==> src/rtl/store_narrow.sv <==
// store_narrow: narrows a 32-bit register value into a word-only DM for sw/sh/sb.
// Sub-word stores use read-modify-write; optional byte-enable path via
// STORE_NARROW_BYTE_EN_EN (adds mem_be, all stores complete in one write).
// Ports:
//   clk, reset          : clock, synchronous active-high reset
//   req, SOp, addr,     : store request, op (00 sw, 01 sh, 10 sb, 11 rsvd),
//   wdata               : byte address and register value (captured in IDLE)
//   busy, done, err     : status (registered)
//   mem_addr, mem_re,   : DM word address, read strobe,
//   mem_rdata           : read data (valid the cycle after mem_re)
//   mem_we, mem_wdata   : DM write strobe and data
//   mem_be              : byte enables (only with STORE_NARROW_BYTE_EN_EN)
module store_narrow #(
    parameter int ADDR_W = 12
) (
    input  logic              clk,
    input  logic              reset,
    input  logic              req,
    input  logic [1:0]        SOp,
    input  logic [31:0]       addr,
    input  logic [31:0]       wdata,
    output logic              busy,
    output logic              done,
    output logic              err,
    output logic [ADDR_W-3:0] mem_addr,
    output logic              mem_re,
    input  logic [31:0]       mem_rdata,
`ifdef STORE_NARROW_BYTE_EN_EN
    output logic [3:0]        mem_be,
`endif
    output logic              mem_we,
    output logic [31:0]       mem_wdata
);

    typedef enum logic [2:0] {
        S_IDLE,
        S_READ,
        S_WAIT,
        S_WRITE,
        S_ERR
    } state_t;

    localparam logic [1:0] OP_SW = 2'b00;
    localparam logic [1:0] OP_SH = 2'b01;
    localparam logic [1:0] OP_SB = 2'b10;
    localparam logic [1:0] OP_RS = 2'b11;

    state_t             r_state;
    state_t             w_state_n;

    logic [1:0]         r_op;
    logic [ADDR_W-1:0]  r_addr;
    logic [31:0]        r_wdata;

    logic               r_busy;
    logic               r_done;
    logic               r_err;
    logic [ADDR_W-3:0]  r_mem_addr;
    logic               r_mem_re;
    logic               r_mem_we;
    logic [31:0]        r_mem_wdata;
    logic [3:0]         r_mem_be;

    logic               w_capture;
    logic               w_bad;
    logic [31:0]        w_wr_word;
    logic [3:0]         w_wr_be;
    logic               w_busy_n;
    logic               w_done_n;
    logic               w_err_n;
    logic [ADDR_W-3:0]  w_mem_addr_n;
    logic               w_mem_re_n;
    logic               w_mem_we_n;
    logic [31:0]        w_mem_wdata_n;
    logic [3:0]         w_mem_be_n;

    // Address bits above ADDR_W-1 are deliberately ignored.
    logic               w_unused_addr;
`ifdef STORE_NARROW_BYTE_EN_EN
    logic               w_unused_rdata;
    assign w_unused_rdata = ^mem_rdata;
`endif
    assign w_unused_addr = ^addr[31:ADDR_W];

    assign w_capture = (r_state == S_IDLE) && req;

    assign w_bad = (SOp == OP_RS)
                || ((SOp == OP_SW) && (addr[1:0] != 2'b00))
                || ((SOp == OP_SH) && addr[0]);

    // Word presented on the final write: merged RMW word, or the
    // lane-replicated value when the DM takes byte enables.
    always_comb begin
        w_wr_word = r_wdata;
        w_wr_be   = 4'b1111;
`ifdef STORE_NARROW_BYTE_EN_EN
        unique case (r_op)
            OP_SB: begin
                w_wr_word = {4{r_wdata[7:0]}};
                w_wr_be   = 4'b0001 << r_addr[1:0];
            end
            OP_SH: begin
                w_wr_word = {2{r_wdata[15:0]}};
                w_wr_be   = r_addr[1] ? 4'b1100 : 4'b0011;
            end
            default: begin
                w_wr_word = r_wdata;
                w_wr_be   = 4'b1111;
            end
        endcase
`else
        unique case (r_op)
            OP_SB: begin
                w_wr_word = mem_rdata;
                w_wr_word[{r_addr[1:0], 3'b000} +: 8] = r_wdata[7:0];
            end
            OP_SH: begin
                w_wr_word = mem_rdata;
                if (r_addr[1])
                    w_wr_word[31:16] = r_wdata[15:0];
                else
                    w_wr_word[15:0] = r_wdata[15:0];
            end
            default: w_wr_word = r_wdata;
        endcase
`endif
    end

    // Next state. r_state describes the cycle before the outputs it drives,
    // so every output can be registered off it.
    always_comb begin
        w_state_n = r_state;
        unique case (r_state)
            S_IDLE: begin
                if (req) begin
                    if (w_bad)
                        w_state_n = S_ERR;
`ifdef STORE_NARROW_BYTE_EN_EN
                    else
                        w_state_n = S_WRITE;
`else
                    else if (SOp == OP_SW)
                        w_state_n = S_WRITE;
                    else
                        w_state_n = S_READ;
`endif
                end
            end
            S_READ:  w_state_n = S_WAIT;
            S_WAIT:  w_state_n = S_WRITE;
            S_WRITE: w_state_n = S_IDLE;
            S_ERR:   w_state_n = S_IDLE;
            default: w_state_n = S_IDLE;
        endcase
    end

    // Next registered outputs.
    always_comb begin
        w_busy_n      = (r_state != S_IDLE);
        w_mem_addr_n  = '0;
        w_mem_re_n    = (r_state == S_READ);
        w_mem_we_n    = (r_state == S_WRITE);
        w_done_n      = (r_state == S_WRITE);
        w_err_n       = (r_state == S_ERR);
        w_mem_wdata_n = '0;
        w_mem_be_n    = '0;
        if (r_state != S_IDLE)
            w_mem_addr_n = r_addr[ADDR_W-1:2];
        if (r_state == S_WRITE) begin
            w_mem_wdata_n = w_wr_word;
            w_mem_be_n    = w_wr_be;
        end
    end

    always_ff @(posedge clk) begin
        if (reset) begin
            r_state     <= S_IDLE;
            r_op        <= '0;
            r_addr      <= '0;
            r_wdata     <= '0;
            r_busy      <= 1'b0;
            r_done      <= 1'b0;
            r_err       <= 1'b0;
            r_mem_addr  <= '0;
            r_mem_re    <= 1'b0;
            r_mem_we    <= 1'b0;
            r_mem_wdata <= '0;
            r_mem_be    <= '0;
        end else begin
            r_state     <= w_state_n;
            if (w_capture) begin
                r_op    <= SOp;
                r_addr  <= addr[ADDR_W-1:0];
                r_wdata <= wdata;
            end
            r_busy      <= w_busy_n;
            r_done      <= w_done_n;
            r_err       <= w_err_n;
            r_mem_addr  <= w_mem_addr_n;
            r_mem_re    <= w_mem_re_n;
            r_mem_we    <= w_mem_we_n;
            r_mem_wdata <= w_mem_wdata_n;
            r_mem_be    <= w_mem_be_n;
        end
    end

    assign busy      = r_busy;
    assign done      = r_done;
    assign err       = r_err;
    assign mem_addr  = r_mem_addr;
    assign mem_re    = r_mem_re;
    assign mem_we    = r_mem_we;
    assign mem_wdata = r_mem_wdata;
`ifdef STORE_NARROW_BYTE_EN_EN
    assign mem_be    = r_mem_be;
`else
    logic w_unused_be;
    assign w_unused_be = ^r_mem_be;
`endif

endmodule

==> config.mk <==
export PLATFORM = ihp-sg13g2
export DESIGN_NAME = store_narrow
export DESIGN_NICKNAME = d
export VERILOG_FILES = /design/src/rtl/store_narrow.sv
export SDC_FILE = /design/constraint.sdc
export NUM_CORES = 1
export LEC_CHECK = 0
export BUFFER_PORTS_ARGS = -buffer_cell sg13g2_buf_2
export CAP_MARGIN = 5
export CELL_PAD_IN_SITES_DETAIL_PLACEMENT = 1
export CELL_PAD_IN_SITES_GLOBAL_PLACEMENT = 2
export CORE_MARGIN = 20
export CORE_UTILIZATION = 34
export CTS_CLUSTER_SIZE = 4
export DETAILED_ROUTE_END_ITERATION = 8
export GPL_TIMING_DRIVEN = 0
export PLACE_DENSITY_LB_ADDON = 0.1
export SLEW_MARGIN = 20
export SYNTH_ARGS = -nofsm -noshare
export SYNTH_HDL_FRONTEND = slang
export SYNTH_SLANG_ARGS = --single-unit
==> constraint.sdc <==
create_clock -name clk -period 1.2 [get_ports clk]
set_clock_uncertainty 0.05 [all_clocks]
set_input_delay 0 -clock clk [delete_from_list [all_inputs] [get_ports clk]]
set_output_delay 0 -clock clk [all_outputs]
set_load 0.01 [all_outputs]
# Yosys cells after proc, flatten, opt, wreduce, memory -nomap -nowiden

Index checks and enable logic that the tools add are counted.
W data, S select, Z words.

Output and inout bits: 47
Flip-flop bits (word level): 95
Word-level logic and storage cells: 43

Multiplexer cells: 8
Bitwise operators: 2
Reduce and logical (&&, ||, !) cells: 11
Equal/unequal tests: 9
Shifts and indexed selects: 2
$add $sub $neg: 1

Operator list:

| cell                     | count |
|---|---|
| $pmux W32 S2             | 1 |
| $bwmux W32               | 1 |
| $mux W16                 | 2 |
| $shift A8 B7 Y32 const A | 1 |
| $shiftx A8 B7 Y32        | 1 |
| $pmux W3 S3              | 1 |
| $neg A5 Y7               | 1 |
| $eq A3 B2 Y1 const B     | 2 |
| $mux W3                  | 2 |
| $eq A2 B1 Y1 const B     | 2 |
| $eq A2 B2 Y1 const B     | 2 |
| $reduce_or A2 Y1         | 2 |
| $eq A3 B1 Y1 const B     | 1 |
| $eq A3 B3 Y1 const B     | 1 |
| $logic_and A1 B1 Y1      | 3 |
| $logic_not A3 Y1         | 1 |
| $reduce_bool A3 Y1       | 1 |
| $logic_not A2 Y1         | 1 |
| $logic_or A1 B1 Y1       | 2 |
| $mux W2                  | 1 |
| $ne A2 B2 Y1 const B     | 1 |
| $not A1 Y1               | 2 |
| $reduce_bool A2 Y1       | 1 |

# Depth between registers and ports, before layout

Gate-level depths: netlist of run 1.

Word-level depth: 7
Gate-level depth with buffers: 6

# Worst setup path before layout of run 1

OpenSTA, ideal clock, no wires.

Path type: flip-flop to flip-flop
Start: reg r_state[1]
End: reg r_mem_wdata[23], in the netlist mem_wdata[23]
Stages on the path, launching flop included: 7
Library setup time: 0.117 ns
Data arrival time: 0.820 ns
Slack: 0.213 ns
Data required time: 1.033 ns
Cell sequence: dfrbpq_1 > and2_1 > buf_2 > buf_2 > nand4_1 > o21ai_1 > a21o_1

Word-level cells in the longest chain between the ends: 3

RTL lines:

| item                       | line | text |
|---|---|---|
| start, declared            | 48   | `state_t r_state;` |
| start signal, assigned     | 190  | `r_state <= w_state_n;` |
| $eq A3 B2 Y1               | 169  | `if (r_state == S_WRITE) begin` |
| $not A1 Y1 (no line)       | --   |  |
| $reduce_or A2 Y1 (no line) | --   |  |
| end signal, assigned       | 202  | `r_mem_wdata <= w_mem_wdata_n;` |
| end, declared              | 61   | `logic [31:0] r_mem_wdata;` |

No other way between the ends.
A chain may end at the register's enable or synchronous reset.

# Worst setup path in the final report of run 1

Start: reg r_op[0]
End: reg r_mem_wdata[16], in the netlist mem_wdata[16]

Word-level cells in the longest chain between the ends: 2
Elaborated cells between the ends (all ways): 3
Those cells by class: 2 x eq/ne; 1 x mux

RTL lines:

| item                                                | line | text |
|---|---|---|
| start, declared                                     | 51   | `logic [1:0] r_op;` |
| start signal, assigned                              | 192  | `r_op <= SOp;` |
| $eq A2 B1 Y1 / $eq A2 B2 Y1 (equally long branches) | 112  | `unique case (r_op)` |
| $pmux W32 S2 *                                      | 112  |  |

Mark *: on every way between the ends. The rest lies on a longest branch, timed or not.

==> reports/results.ini, run 1 <==
[clocking]
cts_tree = done
clk_pin_slew_ps = 30
clk_latency_ps = 300
clock_sinks = 95
ctsHtreeMaxLevel = 4
cts_max_path_buffers = 2
cts_buffers = 17
cts_root_buf = buf_8

[worst_setup_path]
critPathKind = register to register
rr_worst_depth = 8
required_ps = 1340
ff2ff_setup_slack_ps = 40
crit_path_end_kind = register
r2r_start = r_op[0]$_SDFFE_PP0P_
crit_fanout = 8
worstSetupStartpointType = register
worstPathArrival_ps = 1300
r2r_end = mem_wdata[16]$_SDFF_PP0_

[sta]
period_needed_ps = 1160
hold_viol = 0
slew_headroom_pct = 88.0
setup_viol = 0
slew_violations = 0
grt_setup_unrepaired = true
max_slew.worst_pin.slew_ps = 300
clock.fmax_mhz = 861
drv_fanout = 1
finalCritPeriodShare_pct = 96.8
setup_tns_ps = 0
fin_ws_ps = 38.5

[power_and_ir_drop]
total_leakage_power_uw = 0.648
ir_drop_uv = 26100
p_per_area_nw_per_um2 = 671

[synth]
avgSynthCellArea_um2 = 17.5
synth-seq-area-share_pct = 58.1
yosysTopAreaCell = dfrbpq_1
syn_area_um2 = 8010
synth_cell_types = 28
synth_flop_cell = dfrbpq_1
yosys_warnings = 1
synth_cells = 457
ys_ff_latch = 95
synth_area_leaders = dfrbpq_1 58%, nand2_1 11%, a21oi_1 8.3%
synth_top_area_share_pct = 58.1

[layout]
fillers = 1489
drive_gt1_share_pct = 25.7
areaGrowthSynthToFinish_pct = 56.4
diodes = 0
nets = 919

[global_routing]
grt-ovfl-total = 0
gr-usage-all-layers_pct = 8.23
first_global_vias = 4649
grt_pass1_wl_um = 33900
grt_max_degree = 17
antenna_found_initial = 0

[outcome]
violations = max-fanout violations
status = complete, but fails checks

[worst_hold_path]
min_path_type = input pin to register
holdPathStages = 4
hp-start = addr[5]
min_to = r_addr[5]$_SDFFE_PP0P_

[place]
port_buffers = 126
dpl.hpwl_um = 17300
place_congestion = 0.524
post-place-ws_ps = -313

[floorplanning]
initial_utilization_pct = 35.5
tapCellCount = 0
rows = 39
dieArea_um2 = 37400
ios = 148
core_area_um2 = 22600
die_y_um = 193
die_w_um = 193

[detailed_routing]
wl_metal2_um = 12700
vias = 4178
route.metal4.wl_um = 491
metal3WireLength_um = 9560
drtIter0Drc = 124
drc_errors = 0
viasPerCell = 5.11
antenna_left = 0
wl_per_cell_um = 27.8
first_pass_iters = 4
wirelength_um = 22800

[flow_run]
drv_cap = 0

metrics by stage:
stage          cell area (um^2)  hold slack (ps)  power, uW  utilization [%]  std cells
3_3_place_gp               9840              122       5160             43.6        677
6_report                  12500              197       8410             55.5        817
5_1_grt                   12500              181       8700             55.5        817
2_1_floorplan              8690             55.8       4920                -        551
4_1_cts                   12400              172       8440             54.9        814
3_5_place_dp              10000              124       5230             44.5        706
worst max-delay path by stage:
| stage | start | endpoint | slack [ps] | cells past startpoint |
|---|---|---|---|---|
| 3_5_place_dp | r_state[2]$_SDFFE_PP0P_ | r_addr[1]$_SDFFE_PP0P_ | -310 | 8 |
| 4_1_cts | r_op[1]$_SDFFE_PP0P_ | mem_wdata[14]$_SDFF_PP0_ | 9 | 7 |
| 2_1_floorplan | r_state[1]$_SDFFE_PP0P_ | mem_wdata[23]$_SDFF_PP0_ | 210 | 6 |
| 6_report | r_op[0]$_SDFFE_PP0P_ | mem_wdata[16]$_SDFF_PP0_ | 40 | 8 |
| 5_1_grt | r_op[0]$_SDFFE_PP0P_ | mem_wdata[19]$_SDFF_PP0_ | -7 | 7 |
| 3_3_place_gp | r_state[1]$_SDFFE_PP0P_ | mem_wdata[24]$_SDFF_PP0_ | -20 | 5 |
worst max-delay path, cell delays in order, from the launching register on:
cell and delay [ps]:
dfrbpq_1 170, buf_4 70, buf_4 100, nor2b_2 90
buf_2 90, buf_1 80, a21oi_2 170, o21ai_1 120
a21o_1 120
flip-flops by register name (all words and copies together), names as in the netlist:
name and cells:
mem_re 1, r_op 2, err 1, r_addr 12, r_state 3, mem_addr 10
busy 1, r_wdata 32, mem_we 1, mem_wdata 32
metal layers:
layer,track usage (%),up-vias,part of all wire (%)
Metal5,0,-,0
Metal4,0,0,2.2
Metal3,12.5,49,42
Metal2,21.4,1858,56
Metal1,-,2271,-
Yosys cell counts (all sizes together) (5+ instances only):
cell	count
nand4	16
a221oi	8
and2	24
a22oi	12
a21oi	74
buf	34
nand2	125
o21ai	11
nor2	6
mux2	18
inv	5
dfrbpq	95
a21o	8
cell usage in the layout (no fill, tap or decap), drive strengths merged:
cell / count
nor2b: 4
nand2b: 4
nand4: 16
nor4: 3
or2: 3
a221oi: 8
inv: 6
buf: 219
a21o: 8
o21ai: 11
dlygate4sd3: 80
nand3b: 1
a22oi: 12
tiehi: 95
and2: 24
xnor2: 1
nand2: 125
nor2: 6
a21oi: 74
nor3: 4
dfrbpq: 95
mux2: 18
final cells by class:
cell class              count  area, um^2  area share [%]
tie cells                  95         689            5.50
clock buffers              17         749            5.98
flip-flops and latches     95        4660            37.2
plain buffers              32         354            2.82
repair buffers            250        2990            23.9
inverters                   5        27.2           0.217
clock inverters             1        5.44          0.0434
multi-input cells         322        3050            24.4
where the power goes:
| group | total [uW] | internal (uW) | switching [uW] |
|---|---|---|---|
| Clock | 2950 | 2000 | 956 |
| Combinational | 908 | 485 | 424 |
| Sequential | 4550 | 4470 | 82.1 |
| Total | 8410 | 6950 | 1460 |
kinds of logic after synthesis:
| family | share of synthesized area, % |
|---|---|
| buf+inv | 4.21 |
| xor+xnor | 0.181 |
| mux | 4.08 |
| compound gates | 14.0 |
| simple gates | 19.3 |
| other cells | 0.0906 |
| flops | 58.1 |
repair_timing:
item	in CTS	in global routing
setup buffers	10	5
hold buffers	80	0
endpoints found under the hold margin	85	0
gates cloned	0	0
pin swaps	10	8
setup endpoints to repair	68	61
resized for setup	46	25
Note: power is estimated with default switching activity, not from simulation.
==> run 2: changes to the inputs <==
--- a/config.mk
+++ b/config.mk
@@ -15,6 +15,7 @@
 export DETAILED_ROUTE_END_ITERATION = 8
 export GPL_TIMING_DRIVEN = 0
 export PLACE_DENSITY_LB_ADDON = 0.1
+export SKIP_LAST_GASP = 1
 export SLEW_MARGIN = 20
 export SYNTH_ARGS = -nofsm -noshare
 export SYNTH_HDL_FRONTEND = slang
==> constraint.sdc (replaced) <==
create_clock -name clk -period 1.2 [get_ports clk]
set_clock_uncertainty 0.05 [all_clocks]
set_input_delay 0 -clock clk [delete_from_list [all_inputs] [get_ports clk]]
set_output_delay 0 -clock clk [all_outputs]
set_load 0.005 [all_outputs]
==> run 2 against run 1 <==
Net effect: the flow still finishes with violations (max-fanout violations); clock-buffer cell count stayed put; non-clock buffer count fell by 1; via count rose by 0.12%; core utilization rose by 0.064 points; final cell count down 0.12%; sequential share of layout area hardly changed; design area grew 0.12%; wire length down 0.14%.
==> reports/results.ini, run 2 (synthesis gave the netlist of run 1 again) <==
[detailed_routing]
viasPerCell = 5.13  ; +0.24%
drc_errors = 0  ; unchanged
antenna_left = 0  ; unchanged
drtIter0Drc = 155  ; +25%
first_pass_iters = 4  ; unchanged
wl_per_cell_um = 27.8  ; about the same
wirelength_um = 22700  ; -0.14%
vias = 4183  ; +0.12%

[sta]
max_slew.worst_pin.slew_ps = 305  ; +5.01 ps
hold_viol = 0  ; unchanged
clock.fmax_mhz = 864  ; +0.38%
fin_ws_ps = 42.9  ; +4.41 ps
drv_fanout = 1  ; unchanged
slew_violations = 0  ; unchanged
slew_headroom_pct = 87.8  ; -0.20 points
period_needed_ps = 1160  ; -4.41 ps
finalCritPeriodShare_pct = 96.4  ; -0.37 points
setup_viol = 0  ; unchanged
grt_setup_unrepaired = true

[layout]
final_cell_mix = 141 x buf_2, 122 x nand2_1, 95 x tiehi, 91 x dfrbpq_1, 80 x dlygate4sd3_1
final_common_cell = buf_2
final_util_pct = 55.6  ; +0.064 points
areaGrowthSynthToFinish_pct = 56.6
drive_gt1_share_pct = 25.4  ; -0.34 points
nets = 918  ; -0.11%
diodes = 0  ; unchanged

[global_routing]
grt_max_degree = 17  ; unchanged
grt_busiest_layer = Metal2
grt-ovfl-total = 0  ; unchanged
metal2_usage_pct = 21.3  ; -0.14 points
antenna_found_initial = 0  ; unchanged
grt_use_metal4_pct = 0  ; unchanged
grt_pass1_wl_um = 33700  ; -0.38%
grt_util_metal3_pct = 12.5  ; about the same
first_global_vias = 4652  ; +0.065%
gr-usage-all-layers_pct = 8.20  ; -0.029 points

[clocking]
clock_sinks = 95  ; unchanged
cts_root_buf = buf_8
cts_buffers = 17  ; unchanged
clk_pin_slew_ps = 30  ; about the same
cts_max_path_buffers = 2  ; unchanged
clk_latency_ps = 300  ; about the same
ctsHtreeMaxLevel = 4  ; unchanged
cts_tree = done

[worst_setup_path]
worstPathArrival_ps = 1270  ; -30 ps
worstSetupStartpointType = register
crit_fanout = 8  ; unchanged
r2r_start = r_addr[1]$_SDFFE_PP0P_
required_ps = 1310  ; -30 ps
crit_path_end_kind = register
critPathKind = register to register
cp-startpoint = r_addr[1]$_SDFFE_PP0P_

[floorplanning]
core_area_um2 = 22600  ; unchanged
dieArea_um2 = 37400  ; unchanged
rows = 39  ; unchanged
ios = 148  ; unchanged
tapCellCount = 0  ; unchanged
initial_utilization_pct = 35.5  ; unchanged
die_w_um = 193  ; unchanged
die_y_um = 193  ; unchanged

[power_and_ir_drop]
p_seq_share_pct = 54.1  ; about the same
total_leakage_power_uw = 0.647  ; -0.15%
p_comb_share_pct = 10.8  ; about the same
p_per_area_nw_per_um2 = 671  ; -0.13%
power.internal_uw = 6950  ; about the same
ir_drop_uv = 17400  ; -33%
switching_share_pct = 17.4  ; about the same
p_switching_uw = 1460  ; about the same
power.share.clock_pct = 35.1  ; about the same

[outcome]
violations = max-fanout violations
status = complete, but fails checks

[place]
post-place-ws_ps = -313  ; unchanged
place_congestion = 0.524  ; unchanged
dpl.hpwl_um = 17300  ; unchanged
port_buffers = 126  ; unchanged

[worst_hold_path]
min_path_type = input pin to register
hp-start = addr[5]

[flow_run]
drv_cap = 0  ; unchanged

[run 2: cell count changes in the layout (fill, tap and decap cells not counted)]
| cell | previous run | this run |
|---|---|---|
| buf_8 | 14 | 15 |
| buf_4 | 13 | 16 |
| a21oi_2 | 4 | 3 |
| a21oi_1 | 70 | 71 |
| buf_1 | 29 | 30 |
| buf_2 | 147 | 141 |
[run 2: final timing paths]
| path | endpoint | slack (ps) | cells after the start |
|---|---|---|---|
| worst max-delay path | mem_wdata[24]$_SDFF_PP0_ | 40 | 7 |
| worst min-delay path | r_addr[5]$_SDFFE_PP0P_ | 200 | 4 |
| worst max register to register | mem_wdata[24]$_SDFF_PP0_ | 40 | 7 |
| worst min register to register | mem_addr[0]$_SDFF_PP0_ | 220 | 1 |
[run 2: layout make-up]
type	instances	area (um^2)
inverter	5	27.2
sequential	95	4660
timing repair buffer	249	3010
tie	95	689
multi-input combinational	322	3050
clock inverter	1	5.44
buffer	32	352
clock buffer	17	749
fill	1491	10000
[run 2: routing by layer]
metal	vias up	wire length (um)
Metal3	51	9500
Metal4	0	458
Metal5	-	0
Metal1	2268	-
Metal2	1864	12800
[run 2: repair_timing]
action,in CTS,in global routing
pin swaps,10,12
setup buffers,10,4
endpoints found under the setup margin,68,61
gates resized for setup,44,28
hold endpoints to repair,85,0
hold buffers,80,0
[run 2: through the flow]
stage          hold WS (ps)  setup TNS (ps)  power [uW]  std cells  area [um^2]
6_report                197               0        8410        816        12500
2_1_floorplan          55.8               0        4920        551         8690
5_1_grt                 181           -13.9        8700        816        12500
4_1_cts                 172           -37.9        8430        814        12400
3_3_place_gp            122           -24.1        5160        677         9840
3_5_place_dp            124          -11990        5230        706        10000
[run 2: power groups by stage]
stage          registers (uW)  logic, uW  clock network (uW)
2_1_floorplan            4550        370                   0
3_3_place_gp             4590        573                   0
3_5_place_dp             4590        639                   0
4_1_cts                  4550        862                3010
5_1_grt                  4570        994                3140
6_report                 4550        906                2950
[run 2: critical path, cell delays in order, from the launching register on]
cell and delay (ps):
dfrbpq_2 190, buf_8 70, buf_8 70, buf_8 70, buf_8 80, mux2_1 160
a221oi_1 200, a21oi_2 120
